`src/rtl/light_display.sv`:
```
// Traffic-light display driver: sequential binary-to-BCD, 4-digit multiplexed 7-segment scan, lamp decode.
// Optional yellow/emergency lamp blinking is enabled by defining LIGHT_BLINK_EN.
module light_display #(
   parameter int SCAN_DIV  = 50000,
   parameter int BLINK_DIV = 25000000
) (
   input  logic       clk,
   input  logic       rst_n,
   input  logic [7:0] num,
   input  logic [2:0] color,
   output logic [3:0] an,
   output logic [6:0] seg,
   output logic [5:0] lamp,
   output logic       busy
);

   localparam int SCAN_W = (SCAN_DIV > 1) ? $clog2(SCAN_DIV) : 1;
   localparam logic [6:0] SEG_BLANK = 7'b1111111;

   typedef enum logic [1:0] {S_IDLE, S_SHIFT, S_COMMIT} state_t;

   state_t            state_q, state_d;
   logic [7:0]        last_num_q, last_num_d;
   logic [7:0]        shreg_q, shreg_d;
   logic [11:0]       scratch_q, scratch_d;
   logic [11:0]       adj;
   logic [2:0]        iter_q, iter_d;
   logic [3:0]        hund_q, hund_d;
   logic [3:0]        tens_q, tens_d;
   logic [3:0]        ones_q, ones_d;
   logic [SCAN_W-1:0] scan_q, scan_d;
   logic [1:0]        digit_q, digit_d;
   logic [3:0]        an_q, an_d;
   logic [6:0]        seg_q, seg_d;
   logic [5:0]        lamp_q, lamp_d;
   logic [5:0]        lamp_base;
   logic              blink_on;

   function automatic logic [6:0] glyph(input logic [3:0] v);
      logic [6:0] s;
      case (v)
         4'd0:    s = 7'b1000000;
         4'd1:    s = 7'b1111001;
         4'd2:    s = 7'b0100100;
         4'd3:    s = 7'b0110000;
         4'd4:    s = 7'b0011001;
         4'd5:    s = 7'b0010010;
         4'd6:    s = 7'b0000010;
         4'd7:    s = 7'b1111000;
         4'd8:    s = 7'b0000000;
         4'd9:    s = 7'b0010000;
         default: s = SEG_BLANK;
      endcase
      return s;
   endfunction

   // Double-dabble correction: any BCD nibble of 5 or more gets +3 before the shift.
   function automatic logic [11:0] dabble_adjust(input logic [11:0] b);
      logic [11:0] r;
      for (int i = 0; i < 3; i++) begin
         r[4*i +: 4] = (b[4*i +: 4] >= 4'd5) ? b[4*i +: 4] + 4'd3 : b[4*i +: 4];
      end
      return r;
   endfunction

   always_comb begin
      state_d    = state_q;
      last_num_d = last_num_q;
      shreg_d    = shreg_q;
      scratch_d  = scratch_q;
      iter_d     = iter_q;
      hund_d     = hund_q;
      tens_d     = tens_q;
      ones_d     = ones_q;
      adj        = dabble_adjust(scratch_q);
      case (state_q)
         S_IDLE: begin
            if (num != last_num_q) begin
               last_num_d = num;
               shreg_d    = num;
               scratch_d  = '0;
               iter_d     = '0;
               state_d    = S_SHIFT;
            end
         end
         S_SHIFT: begin
            scratch_d = {adj[10:0], shreg_q[7]};
            shreg_d   = {shreg_q[6:0], 1'b0};
            iter_d    = iter_q + 3'd1;
            if (iter_q == 3'd7) state_d = S_COMMIT;
         end
         S_COMMIT: begin
            hund_d  = scratch_q[11:8];
            tens_d  = scratch_q[7:4];
            ones_d  = scratch_q[3:0];
            state_d = S_IDLE;
         end
         default: state_d = S_IDLE;
      endcase
   end

   // an and seg load together on the scan wrap, so a slot never mixes old and new.
   always_comb begin
      scan_d  = scan_q + SCAN_W'(1);
      digit_d = digit_q;
      an_d    = an_q;
      seg_d   = seg_q;
      if (scan_q == SCAN_W'(SCAN_DIV - 1)) begin
         scan_d  = '0;
         digit_d = digit_q + 2'd1;
         an_d    = ~(4'b0001 << digit_q);
         case (digit_q)
            2'd0:    seg_d = glyph(ones_q);
            2'd1:    seg_d = (hund_q == 4'd0 && tens_q == 4'd0) ? SEG_BLANK : glyph(tens_q);
            2'd2:    seg_d = (hund_q == 4'd0) ? SEG_BLANK : glyph(hund_q);
            default: seg_d = glyph({1'b0, color});
         endcase
      end
   end

   always_comb begin
      case (color)
         3'b000:  lamp_base = 6'b001100;
         3'b001:  lamp_base = 6'b010100;
         3'b010:  lamp_base = 6'b100001;
         3'b011:  lamp_base = 6'b100010;
         3'b100:  lamp_base = 6'b001100;
         3'b101:  lamp_base = 6'b010100;
         default: lamp_base = 6'b100100;
      endcase
      lamp_d    = lamp_base;
      lamp_d[4] = lamp_base[4] & blink_on;
      lamp_d[1] = lamp_base[1] & blink_on;
      if (color == 3'b110) begin
         lamp_d[5] = lamp_base[5] & blink_on;
         lamp_d[2] = lamp_base[2] & blink_on;
      end
   end

`ifdef LIGHT_BLINK_EN
   localparam int BLINK_W = (BLINK_DIV > 1) ? $clog2(BLINK_DIV) : 1;

   logic [BLINK_W-1:0] blink_cnt_q, blink_cnt_d;
   logic               phase_q, phase_d;

   always_comb begin
      blink_cnt_d = blink_cnt_q + BLINK_W'(1);
      phase_d     = phase_q;
      if (blink_cnt_q == BLINK_W'(BLINK_DIV - 1)) begin
         blink_cnt_d = '0;
         phase_d     = ~phase_q;
      end
   end

   always_ff @(posedge clk) begin
      if (!rst_n) begin
         blink_cnt_q <= '0;
         phase_q     <= 1'b1;
      end else begin
         blink_cnt_q <= blink_cnt_d;
         phase_q     <= phase_d;
      end
   end

   assign blink_on = phase_q;
`else
   // Steady lamps: the blink divider only exists in the blinking build.
   assign blink_on = (BLINK_DIV > 1);
`endif

   always_ff @(posedge clk) begin
      if (!rst_n) begin
         state_q    <= S_IDLE;
         last_num_q <= '0;
         shreg_q    <= '0;
         scratch_q  <= '0;
         iter_q     <= '0;
         hund_q     <= '0;
         tens_q     <= '0;
         ones_q     <= '0;
         scan_q     <= '0;
         digit_q    <= '0;
         an_q       <= 4'b1111;
         seg_q      <= SEG_BLANK;
         lamp_q     <= 6'b100100;
      end else begin
         state_q    <= state_d;
         last_num_q <= last_num_d;
         shreg_q    <= shreg_d;
         scratch_q  <= scratch_d;
         iter_q     <= iter_d;
         hund_q     <= hund_d;
         tens_q     <= tens_d;
         ones_q     <= ones_d;
         scan_q     <= scan_d;
         digit_q    <= digit_d;
         an_q       <= an_d;
         seg_q      <= seg_d;
         lamp_q     <= lamp_d;
      end
   end

   assign an   = an_q;
   assign seg  = seg_q;
   assign lamp = lamp_q;
   assign busy = (state_q != S_IDLE);

endmodule

```
`config.mk`:
```
export PLATFORM = asap7
export DESIGN_NAME = light_display
export DESIGN_NICKNAME = d
export VERILOG_FILES = /design/src/rtl/light_display.sv
export SDC_FILE = /design/constraint.sdc
export NUM_CORES = 1
export LEC_CHECK = 0
export BUFFER_PORTS_ARGS = -buffer_cell BUFx4_ASAP7_75t_R
export CAP_MARGIN = 20
export CORE_UTILIZATION = 45
export CORNER = TC
export CTS_CLUSTER_DIAMETER = 20
export CTS_CLUSTER_SIZE = 25
export DETAILED_ROUTE_END_ITERATION = 10
export SKIP_CTS_REPAIR_TIMING = 1
export SLEW_MARGIN = 30
export SYNTH_ARGS = -nofsm -noshare
export SYNTH_HDL_FRONTEND = slang
export SYNTH_SLANG_ARGS = --single-unit
```
`constraint.sdc`:
```
# times in ps, capacitances in fF
create_clock -name clk -period 805 [get_ports clk]
set_clock_uncertainty 5 [all_clocks]
set_input_delay 80.5 -clock clk [delete_from_list [all_inputs] [get_ports clk]]
set_output_delay 80.5 -clock clk [all_outputs]
set_load 5 [all_outputs]
```
* Word-level counts from Yosys, hierarchy flattened
Memory sizes are Yosys's and may differ from the RTL's. A register that Yosys moved wholly into a read port is not among the register bits. Cells that the tools add are included.
Word-level totals: bits in read-only memories 392, flip-flop bits (word level) 80, output and inout port bits 18, memories 4, logic and storage cells 79
Cells by class: mux-type cells 22, bitwise operators 2, shift operators 1, equality and inequality tests 14, $lt $le $gt $ge 3, add/sub/neg operators 6, reduce and logical (&&, ||, !) cells 14
Memory list:
- (name not given) | depth 16, width 7, read ports 1, clocked after Yosys merged registers in 1, wr ports 0, line 41 | case (v)
- (name not given) | depth 16, width 7, read ports 1, clocked after Yosys merged registers in 1, wr ports 0, line 41
- (name not given) | depth 16, width 7, read ports 1, clocked after Yosys merged registers in 1, wr ports 0, line 41
- (name not given) | depth 8, width 7, read ports 1, clocked after Yosys merged registers in 0, wr ports 0, line 41
Operator list (count):
- 2-to-1 mux 4 bit | 8
- case mux 12 bit (2 select lines) | 1
- case mux 6 bit (4 select lines) | 1
- case mux 7 bit (3 select lines) | 1
- adder 16 x 1 -> 16 bit (second input constant) | 1
- == test 16 bit (second input constant) | 1
- case mux 8 bit (2 select lines) | 1
- 2-to-1 mux 7 bit | 2
- greater-or-equal comparator 4 x 3 -> 1 bit (second input constant) | 3
- 2-to-1 mux 12 bit | 1
- == test 3 bit (second input constant) | 3
- adder 4 x 2 -> 4 bit (second input constant) | 2
- logical NOT 4 bit | 2
- 2-to-1 mux 8 bit | 1
- != test 8 bit | 1
- == test 3 x 2 -> 1 bit (second input constant) | 2
- 2-to-1 mux 3 bit | 2
- case mux 3 bit (2 select lines) | 1
- AND reduction 2 bit | 3
- OR reduction 2 bit | 3
- == test 2 x 1 -> 1 bit (second input constant) | 2
- == test 2 bit (second input constant) | 2
- logical NOT 2 bit | 2
- 2-to-1 mux 2 bit | 2
- 12 further kinds | 14

* Depth between registers and ports, before layout
Gate-level depths: netlist of the first run.
depth after elaboration 4, gate-level depth with buffers 8, mapped depth without buffers 6

* Worst setup path before layout of the first run
OpenSTA, ideal clock, no wires.
path type register to register, start reg scan_q[3], end reg scan_q[15], required time 779.7 ps, period minus slack after synthesis 307.8 ps, stages on the path, launching flop included 6, slack 497.2 ps, library setup time 20.3 ps, arrival 282.5 ps, path through DFFHQNx1 > OR5x1 > OR4x1 > OR5x1 > NAND2x1 > AND3x2
Between the ends: longest elaborated chain between the ends 2, elaborated cells on any way between the ends 3, classes of those cells 1 x add/sub; 1 x eq/ne; 1 x reduce/logical
RTL lines:
- start: declaration | line 31 | logic [SCAN_W-1:0] scan_q, scan_d;
- start signal: assignment | line 195 | scan_q <= scan_d;
- parallel branches: the longest is 2 deep, another holds adder 16 x 1 -> 16 bit
Several ways; the timed one is not identified. A chain may end at the register's enable or synchronous reset.

==> results of run 1 <==
==> worst max path at each step <==
stage	from	slack, ps	endpoint
finish	state_q[1]$_SDFFE_PN0P_	399	flop
detailed placement	rst_n	381	flop
floorplan	scan_q[3]$_SDFF_PP0_	497	scan_q[15]$_SDFF_PP0_
CTS	state_q[1]$_SDFFE_PN0P_	399	flop
global placement	rst_n	389	flop
global route	state_q[0]$_SDFFE_PN0P_	378	shreg_q[2]$_SDFFE_PN0P_
==> critical path, stage by stage (launching register included) <==
cell and delay, ps:
DFFHQNx1 118, INVx1 77, NAND2x1 55, AOI211x1 69, XNOR2x2 45, OA22x2 22
==> metal layers <==
layer  part of all wire [%]  up-vias
M6                        0        0
M2                       41     2545
M5                      1.7        0
M7                        0        -
M4                      6.4       28
M3                       51      163
M1                        -     1927
==> layout make-up <==
| class | instances | area [µm²] |
|---|---|---|
| inverter | 52 | 2.377 |
| tap | 92 | 2.683 |
| fill | 763 | 78.95 |
| clock inverter | 2 | 0.3937 |
| timing repair buffer | 30 | 3.062 |
| sequential | 101 | 29.45 |
| clock buffer | 14 | 2.100 |
| multi-input combinational | 368 | 38.59 |
==> logic make-up after synthesis <==
family | count (synthesis)
AOI/OAI and AO/OA | 152
xor gates and xnor gates | 26
adders and majority gates | 1
buffers and inverters | 84
DFF | 101
and+or+nand+nor | 189
==> power by group <==
part | internal [mW] | switching, mW | leakage, nW
Sequential | 0.151 | 0.00375 | 22.2
Clock | 0.0520 | 0.0504 | 3.07
Combinational | 0.0127 | 0.0117 | 48.8
==> cells in the mapped netlist (all sizes together), types with 6 or more instances <==
cell type	number
BUF	32
AND2	23
OR3	25
OR4	7
OR2	11
OA211	20
XNOR2	15
AO221	6
AOI21	10
OA21	30
OAI21	10
INV	52
NAND2	49
DFFHQN	101
AND4	14
AOI22	6
NOR2	25
OAI22	6
AO21	46
XOR2	11
AND3	29
==> results.sh, run 1 <==
export IMPL_status="complete, no violations"
export IMPL_clockRootBuffer="BUFx4"
export IMPL_synthFlopType="DFFHQNx1"
export IMPL_grt_m3_usage_pct=15.15
export IMPL_syn_cell_area_um2=72.83
export IMPL_drive_gt1_share_pct=30.51
export IMPL_final_instance_count_excl_fill=659
export IMPL_synth_avg_cell_area_um2=0.1317
export IMPL_ys_seq_elements=101
export IMPL_ir_worst_vdd_mv=1.071
export IMPL_crit_type="reg2reg"
export IMPL_dp_cells=643
export IMPL_firstDrtPassIters=4
export IMPL_min_period_ps=406.4
export IMPL_slew_headroom_pct=44.75
export IMPL_tritoncts="built"
export IMPL_syn_nets=566
export IMPL_ys_top_cells_by_area="DFFHQNx1 40%, NAND2x1 5.9%, AO21x1 5.5%, OA21x2 4.2%, AND3x1 3.4%"
export IMPL_ys_types=34
export IMPL_crit_required_ps=857
export IMPL_synth_comb_area_leader="compound AO/OA/AOI/OAI gates"
export IMPL_finalMaxSlewViolations=0
export IMPL_finalHoldViolations=0
export IMPL_wl_m3_um=639
export IMPL_finalCoreUtilization_pct=49.91
export IMPL_fin_setup_tns_ps=0
export IMPL_r2r_slack_ps=399
export IMPL_core_area_um2=157.6
export IMPL_max_freq_mhz=2461
export IMPL_grt_use_total_pct=7.366
export IMPL_wl_per_cell_um=1.906
export IMPL_maxCapViolations=0
export IMPL_fin_ws_ps=398.6
export IMPL_cts_clk_slew_worst_paths_ps=30
export IMPL_post_dp_cell_area_um2=76.17
export IMPL_cp_arrival_ps=458
export IMPL_end_kind="flop"
export IMPL_grt_use_m4_pct=2.538
export IMPL_vias=4663
export IMPL_start_util_pct=46.21
export IMPL_yosys_warnings=1
export IMPL_period_share_pct=50.48
export IMPL_rsz0062_at_grt="false"
export IMPL_async_flop_share_pct=0
export IMPL_grt_pass1_vias=4307
export IMPL_drc=0
export IMPL_rows=46
export IMPL_drt_vias_per_instance=7.076
export IMPL_area_growth_pct=8.008
export IMPL_synth_top_cell_area_share_pct=40.44
export IMPL_pre_cts_ws_ps=381.5
export IMPL_drtAntennaViolNets=0
export IMPL_synthAdderAreaFrac_pct=0.1802
export IMPL_layout_common_cells="101 x DFFHQNx1, 49 x NAND2x1, 46 x AO21x1, 45 x INVx1, 39 x BUFx4"
export IMPL_yosysSeqAreaShare_pct=40.44
export IMPL_place_congestion=0.5477
export IMPL_wirelength_m2_um=515
export IMPL_clk_path_buf_depth=2
export IMPL_r2r_start="state_q[1]$_SDFFE_PN0P_"
export IMPL_leakage_nw=74.03
export IMPL_yosys_area_top_type="DFFHQNx1"
export IMPL_die_area_um2=216.7
export IMPL_finalPower_mw=0.2813
export IMPL_layout_commonest_cell="DFFHQNx1"
export IMPL_top_usage_layer="M2"
export IMPL_holdCritPathClass="in2reg"
export IMPL_top_level_ports=31
export IMPL_fin_area_um2=78.66
export IMPL_overflow=0
export IMPL_route_m4_wl_um=80
export IMPL_reg2reg_depth=5
export IMPL_syn_inst=553
export IMPL_dpl_hpwl_um=901
export IMPL_synth_simple_area_share_pct=23.44
export IMPL_hold_ws_ps=33.61
export IMPL_die_height_um=14.72
export IMPL_grt_max_degree=42
export IMPL_worst_pin_slew_ps=176.8
export IMPL_grt_pass1_wl_um=2056
export IMPL_clkSinkCount=101
export IMPL_cts_htree_levels=3
export IMPL_hold_depth=2
export IMPL_powerDensity_nw_per_um2=3576
export IMPL_io_buffers=30
export IMPL_clk_insertion_delay_late_ps=68
export IMPL_min_from="color[0]"
export IMPL_setup_viol=0
export IMPL_synth_compound_area_share_pct=23.64
export IMPL_drt_total_wl_um=1256
export IMPL_min_to="lamp[0]$_SDFF_PN0_"
export IMPL_setup_worst_path_start_class="flop"
export IMPL_die_x_um=14.72
export IMPL_critPathMaxFanout=18
export IMPL_numCtsBuffers=9
export IMPL_synth_xor_area_share_pct=5.726
export IMPL_n_antenna_cell=0
export IMPL_grt_use_m2_pct=16.33
export IMPL_drt_first_iter_violations=123
export IMPL_fin_nets=575
Note: power is estimated with default switching activity, not from simulation.
==> run 2, diff against run 1 <==
--- a/config.mk
+++ b/config.mk
@@ -12,6 +12,7 @@
 export CTS_CLUSTER_DIAMETER = 20
 export CTS_CLUSTER_SIZE = 25
 export DETAILED_ROUTE_END_ITERATION = 10
+export PLACE_DENSITY = 0.66
 export SKIP_CTS_REPAIR_TIMING = 1
 export SLEW_MARGIN = 30
 export SYNTH_ARGS = -nofsm -noshare
==> constraint.sdc (replaced) <==
# times in ps, capacitances in fF
create_clock -name clk -period 340 [get_ports clk]
set_clock_uncertainty 5 [all_clocks]
set_input_delay 34 -clock clk [delete_from_list [all_inputs] [get_ports clk]]
set_output_delay 34 -clock clk [all_outputs]
set_load 5 [all_outputs]
==> results.sh, run 2 (synthesis results as in run 1) <==
export IMPL_status="complete, no violations"
export IMPL_critPathMaxFanout=17
export IMPL_finalPower_mw=0.7026
export IMPL_clockRootBuffer="BUFx4"
export IMPL_core_area_um2=157.6
export IMPL_drt_vias_per_instance=6.988
export IMPL_clkSinkCount=101
export IMPL_finalCoreUtilization_pct=51.46
export IMPL_drtAntennaViolNets=0
export IMPL_min_period_ps=306.1
export IMPL_worst_pin_slew_ps=130.9
export IMPL_fin_setup_tns_ps=0
export IMPL_grt_pass1_vias=4380
export IMPL_grt_use_total_pct=7.252
export IMPL_clk_path_buf_depth=2
export IMPL_cts_clk_slew_worst_paths_ps=30
export IMPL_area_growth_pct=11.37
export IMPL_cts_htree_levels=3
export IMPL_setup_worst_path_start_class="flop"
export IMPL_rsz0062_at_grt="false"
export IMPL_maxCapViolations=0
export IMPL_powerDensity_nw_per_um2=8662
export IMPL_top_level_ports=31
export IMPL_io_buffers=30
export IMPL_tritoncts="built"
export IMPL_holdCritPathClass="in2reg"
export IMPL_die_height_um=14.72
export IMPL_overflow=0
export IMPL_final_instance_count_excl_fill=687
export IMPL_ir_worst_vdd_mv=2.355
export IMPL_finalMaxSlewViolations=0
export IMPL_period_share_pct=90.04
export IMPL_n_antenna_cell=0
export IMPL_wl_m3_um=645
export IMPL_end_kind="flop"
export IMPL_drt_total_wl_um=1240
export IMPL_drive_gt1_share_pct=33.78
export IMPL_drt_first_iter_violations=150
export IMPL_rows=46
export IMPL_max_freq_mhz=3266
export IMPL_drc=0
export IMPL_grt_max_degree=41
export IMPL_crit_type="reg2reg"
export IMPL_place_congestion=0.5374
export IMPL_layout_common_cells="101 x DFFHQNx1, 49 x NAND2x1, 46 x AO21x1, 45 x INVx1, 39 x BUFx4"
export IMPL_die_x_um=14.72
export IMPL_slew_headroom_pct=59.11
export IMPL_fin_nets=603
export IMPL_crit_required_ps=390
export IMPL_dp_cells=658
export IMPL_grt_pass1_wl_um=2030
export IMPL_vias=4801
export IMPL_wirelength_m2_um=494
export IMPL_cp_arrival_ps=356
export IMPL_finalHoldViolations=0
export IMPL_die_area_um2=216.7
export IMPL_setup_viol=0
export IMPL_clk_insertion_delay_late_ps=68
export IMPL_leakage_nw=78.02
export IMPL_layout_commonest_cell="DFFHQNx1"
export IMPL_firstDrtPassIters=4
export IMPL_dpl_hpwl_um=902.9
export IMPL_wl_per_cell_um=1.805
export IMPL_route_m4_wl_um=79
export IMPL_numCtsBuffers=9
export IMPL_start_util_pct=46.21
-- run 2: cell types whose count changed in the layout (fill, tap and decap cells not counted), sizes merged --
cell / before / now
CKINVDC: 1 / 0
BUF: 44 / 73
-- run 2: final timing paths --
check / depth (start not counted) / slack [ps] / end / from
worst max register to register: 6 / 34 / scratch_q[6]$_SDFFE_PN0P_ / last_num_q[0]$_SDFFE_PN0P_
worst max-delay path: 6 / 34 / scratch_q[6]$_SDFFE_PN0P_ / last_num_q[0]$_SDFFE_PN0P_
worst min register to register: 1 / 47 / an[1]$_SDFFE_PN1P_ / an[1]$_SDFFE_PN1P_
worst min-delay path: 2 / 5 / lamp[2]$_SDFF_PN1_ / color[2]
-- run 2: area by class of cell --
| class | instances | area [µm²] |
|---|---|---|
| Timing Repair Buffer | 58 | 5.322 |
| Multi-Input combinational cell | 368 | 38.59 |
| Inverter | 52 | 2.377 |
| Fill cell | 772 | 76.50 |
| Tap cell | 92 | 2.683 |
| Clock inverter | 1 | 0.1021 |
| Sequential cell | 101 | 29.45 |
| Clock buffer | 15 | 2.581 |
-- run 2: worst max-delay path, cell delays in order (launching register included) --
cell	delay, ps
DFFHQNx1	68
XNOR2x2	40
OR4x1	42
OA31x2	51
BUFx3	43
OAI22x1	17
AND2x2	25
-- run 2: power by group --
part / switching (mW) / internal [mW]
Sequential: 0.00724 / 0.357
Clock: 0.121 / 0.153
Combinational: 0.0303 / 0.0341
Total: 0.159 / 0.544
-- run 2: per-stage QoR --
step	setup slack (ps)	hold WS [ps]	area [µm²]
6_report	33.86	5.237	81.11
5_1_grt	24.96	0.6633	81.11
4_1_cts	34.21	-15.33	80.16
3_5_place_dp	35.65	47.66	77.48
3_3_place_gp	41.23	47.46	77.48
2_1_floorplan	32.24	31.76	72.83
-- run 2: per-layer routing --
layer  share of wire (%)  track usage (%)  up-vias
M1                     -                -     1983
M2                    40            15.59     2618
M3                    52            15.56      179
M4                   6.4            2.075       21
M5                   1.7            1.834        0
M6                     0                0        0
M7                     0                0        -
==> run 3, diff against run 2 <==
--- a/config.mk
+++ b/config.mk
@@ -13,6 +13,7 @@
 export CTS_CLUSTER_SIZE = 25
 export DETAILED_ROUTE_END_ITERATION = 10
 export PLACE_DENSITY = 0.66
+export SETUP_SLACK_MARGIN = 40.0
 export SKIP_CTS_REPAIR_TIMING = 1
 export SLEW_MARGIN = 30
 export SYNTH_ARGS = -nofsm -noshare
==> results.sh, run 3 (synthesis results as in run 1) <==
export IMPL_crit_required_ps=394
export IMPL_top_level_ports=31
export IMPL_die_x_um=14.72
export IMPL_holdCritPathClass="in2reg"
export IMPL_clk_path_buf_depth=2
export IMPL_reg2reg_depth=5
export IMPL_pwr_share_comb_pct=9.9
export IMPL_cp_arrival_ps=344
export IMPL_critPathMaxFanout=6
export IMPL_crit_type="reg2reg"
export IMPL_setup_worst_path_start_class="flop"
export IMPL_firstDrtPassIters=4
export IMPL_ir_worst_vdd_mv=3.591
export IMPL_clockRootBuffer="BUFx4"
export IMPL_drt_first_iter_violations=155
export IMPL_pre_cts_ws_ps=34.34
export IMPL_drt_total_wl_um=1254
export IMPL_grt_use_total_pct=7.253
export IMPL_power_share_sequential_pct=56.0
export IMPL_vias=4796
export IMPL_hold_depth=3
export IMPL_slew_headroom_pct=57.77
export IMPL_wl_per_cell_um=1.810
export IMPL_io_buffers=30
export IMPL_drive_gt1_share_pct=34.78
export IMPL_fillers=784
export IMPL_r2r_start="scan_q[3]$_SDFF_PP0_"
export IMPL_fin_setup_tns_ps=0
export IMPL_tritoncts="built"
export IMPL_startpoint="scan_q[3]$_SDFF_PP0_"
export IMPL_p_switching_mw=0.1618
export IMPL_die_height_um=14.72
export IMPL_status="complete, no violations"
export IMPL_hold_ws_ps=5.277
export IMPL_internal_power_mw=0.4878
export IMPL_grt_pass1_vias=4282
export IMPL_clkPwrFrac_pct=34.0
export IMPL_max_freq_mhz=3442
export IMPL_powerDensity_nw_per_um2=7981
export IMPL_finalMaxSlewViolations=0
export IMPL_setup_viol=0
export IMPL_leakage_nw=78.88
export IMPL_cts_clk_slew_worst_paths_ps=31
export IMPL_rsz0062_at_grt="false"
export IMPL_die_area_um2=216.7
export IMPL_period_share_pct=85.46
export IMPL_place_congestion=0.5449
export IMPL_min_to="lamp[1]$_SDFF_PN0_"
export IMPL_min_period_ps=290.6
export IMPL_finalHoldViolations=0
export IMPL_cts_htree_levels=3
export IMPL_drt_vias_per_instance=6.921
export IMPL_numCtsBuffers=9
export IMPL_maxCapViolations=0
export IMPL_clkSinkCount=101
export IMPL_grt_max_degree=28
export IMPL_drc=0
export IMPL_fin_ws_ps=49.43
export IMPL_dpl_hpwl_um=904
export IMPL_r2r_slack_ps=49
export IMPL_n_antenna_cell=0
export IMPL_grt_pass1_wl_um=2022
export IMPL_drtAntennaViolNets=0
export IMPL_end_kind="flop"
export IMPL_rows=46
export IMPL_clk_insertion_delay_late_ps=67
export IMPL_wirelength_m2_um=501
export IMPL_fin_nets=609
export IMPL_core_area_um2=157.6
export IMPL_area_growth_pct=11.77
export IMPL_overflow=0
export IMPL_layout_common_cells="101 x DFFHQNx1, 49 x NAND2x1, 46 x AO21x1, 43 x INVx1, 39 x BUFx4"
export IMPL_layout_commonest_cell="DFFHQNx1"
export IMPL_r2r_end="scan_q[15]$_SDFF_PP0_"
export IMPL_route_m4_wl_um=68
export IMPL_start_util_pct=46.21
export IMPL_wl_m3_um=652
export IMPL_min_from="color[1]"
export IMPL_worst_pin_slew_ps=135.1
export IMPL_switching_share_pct=24.90
[run 3: layout make-up]
type                            count  area, µm²  area share, %
Timing Repair Buffer               64      6.051          7.433
Clock buffer                       11      1.560          1.917
Sequential cell                   101      29.45          36.18
Clock inverter                      5     0.6561         0.8060
Inverter                           52      2.406          2.955
Tap cell                           92      2.683          3.296
Multi-Input combinational cell    368      38.59          47.41
[run 3: power groups by stage]
| stage | sequential [mW] | combinational, mW | clock (mW) |
|---|---|---|---|
| global route | 0.364 | 0.0669 | 0.235 |
| finish | 0.364 | 0.0645 | 0.221 |
| global placement | 0.379 | 0.0607 | 0 |
| floorplan | 0.378 | 0.0505 | 0 |
| CTS | 0.364 | 0.0614 | 0.225 |
| detailed placement | 0.379 | 0.0610 | 0 |
[run 3: critical path, cell delays in order, from the launching register on]
cell and delay [ps]:
DFFHQNx1 69, OR5x1 54, OR4x1 55, OR5x1 54, NAND2x1 14, AND3x2 29
[run 3: worst max path at each step]
stage	to	slack [ps]	depth (start not counted)
after CTS	scratch_q[6]$_SDFFE_PN0P_	38	6
after floorplan	scan_q[15]$_SDFF_PP0_	36	5
after global placement	scan_q[15]$_SDFF_PP0_	42	5
after global routing	scan_q[15]$_SDFF_PP0_	42	5
after detailed placement	flop	34	5
final	scan_q[15]$_SDFF_PP0_	49	5
[run 3: per-layer routing]
| layer | share of wire [%] | vias up | GRT usage (%) |
|---|---|---|---|
| M7 | 0 | - | 0 |
| M6 | 0 | 0 | 0 |
| M5 | 2.5 | 0 | 1.969 |
| M4 | 5.4 | 25 | 2.335 |
| M3 | 52 | 162 | 15.08 |
| M2 | 40 | 2614 | 15.82 |
| M1 | - | 1995 | - |
[run 3: metrics by stage]
stage	std cells	power [mW]	instance area (µm²)	util, %
after floorplan	553	0.4290	72.83	-
after global placement	654	0.4397	77.24	49.01
after detailed placement	654	0.4403	77.24	49.01
after CTS	670	0.6500	79.46	50.42
after global routing	693	0.6666	81.40	51.65
final	693	0.6496	81.40	51.65
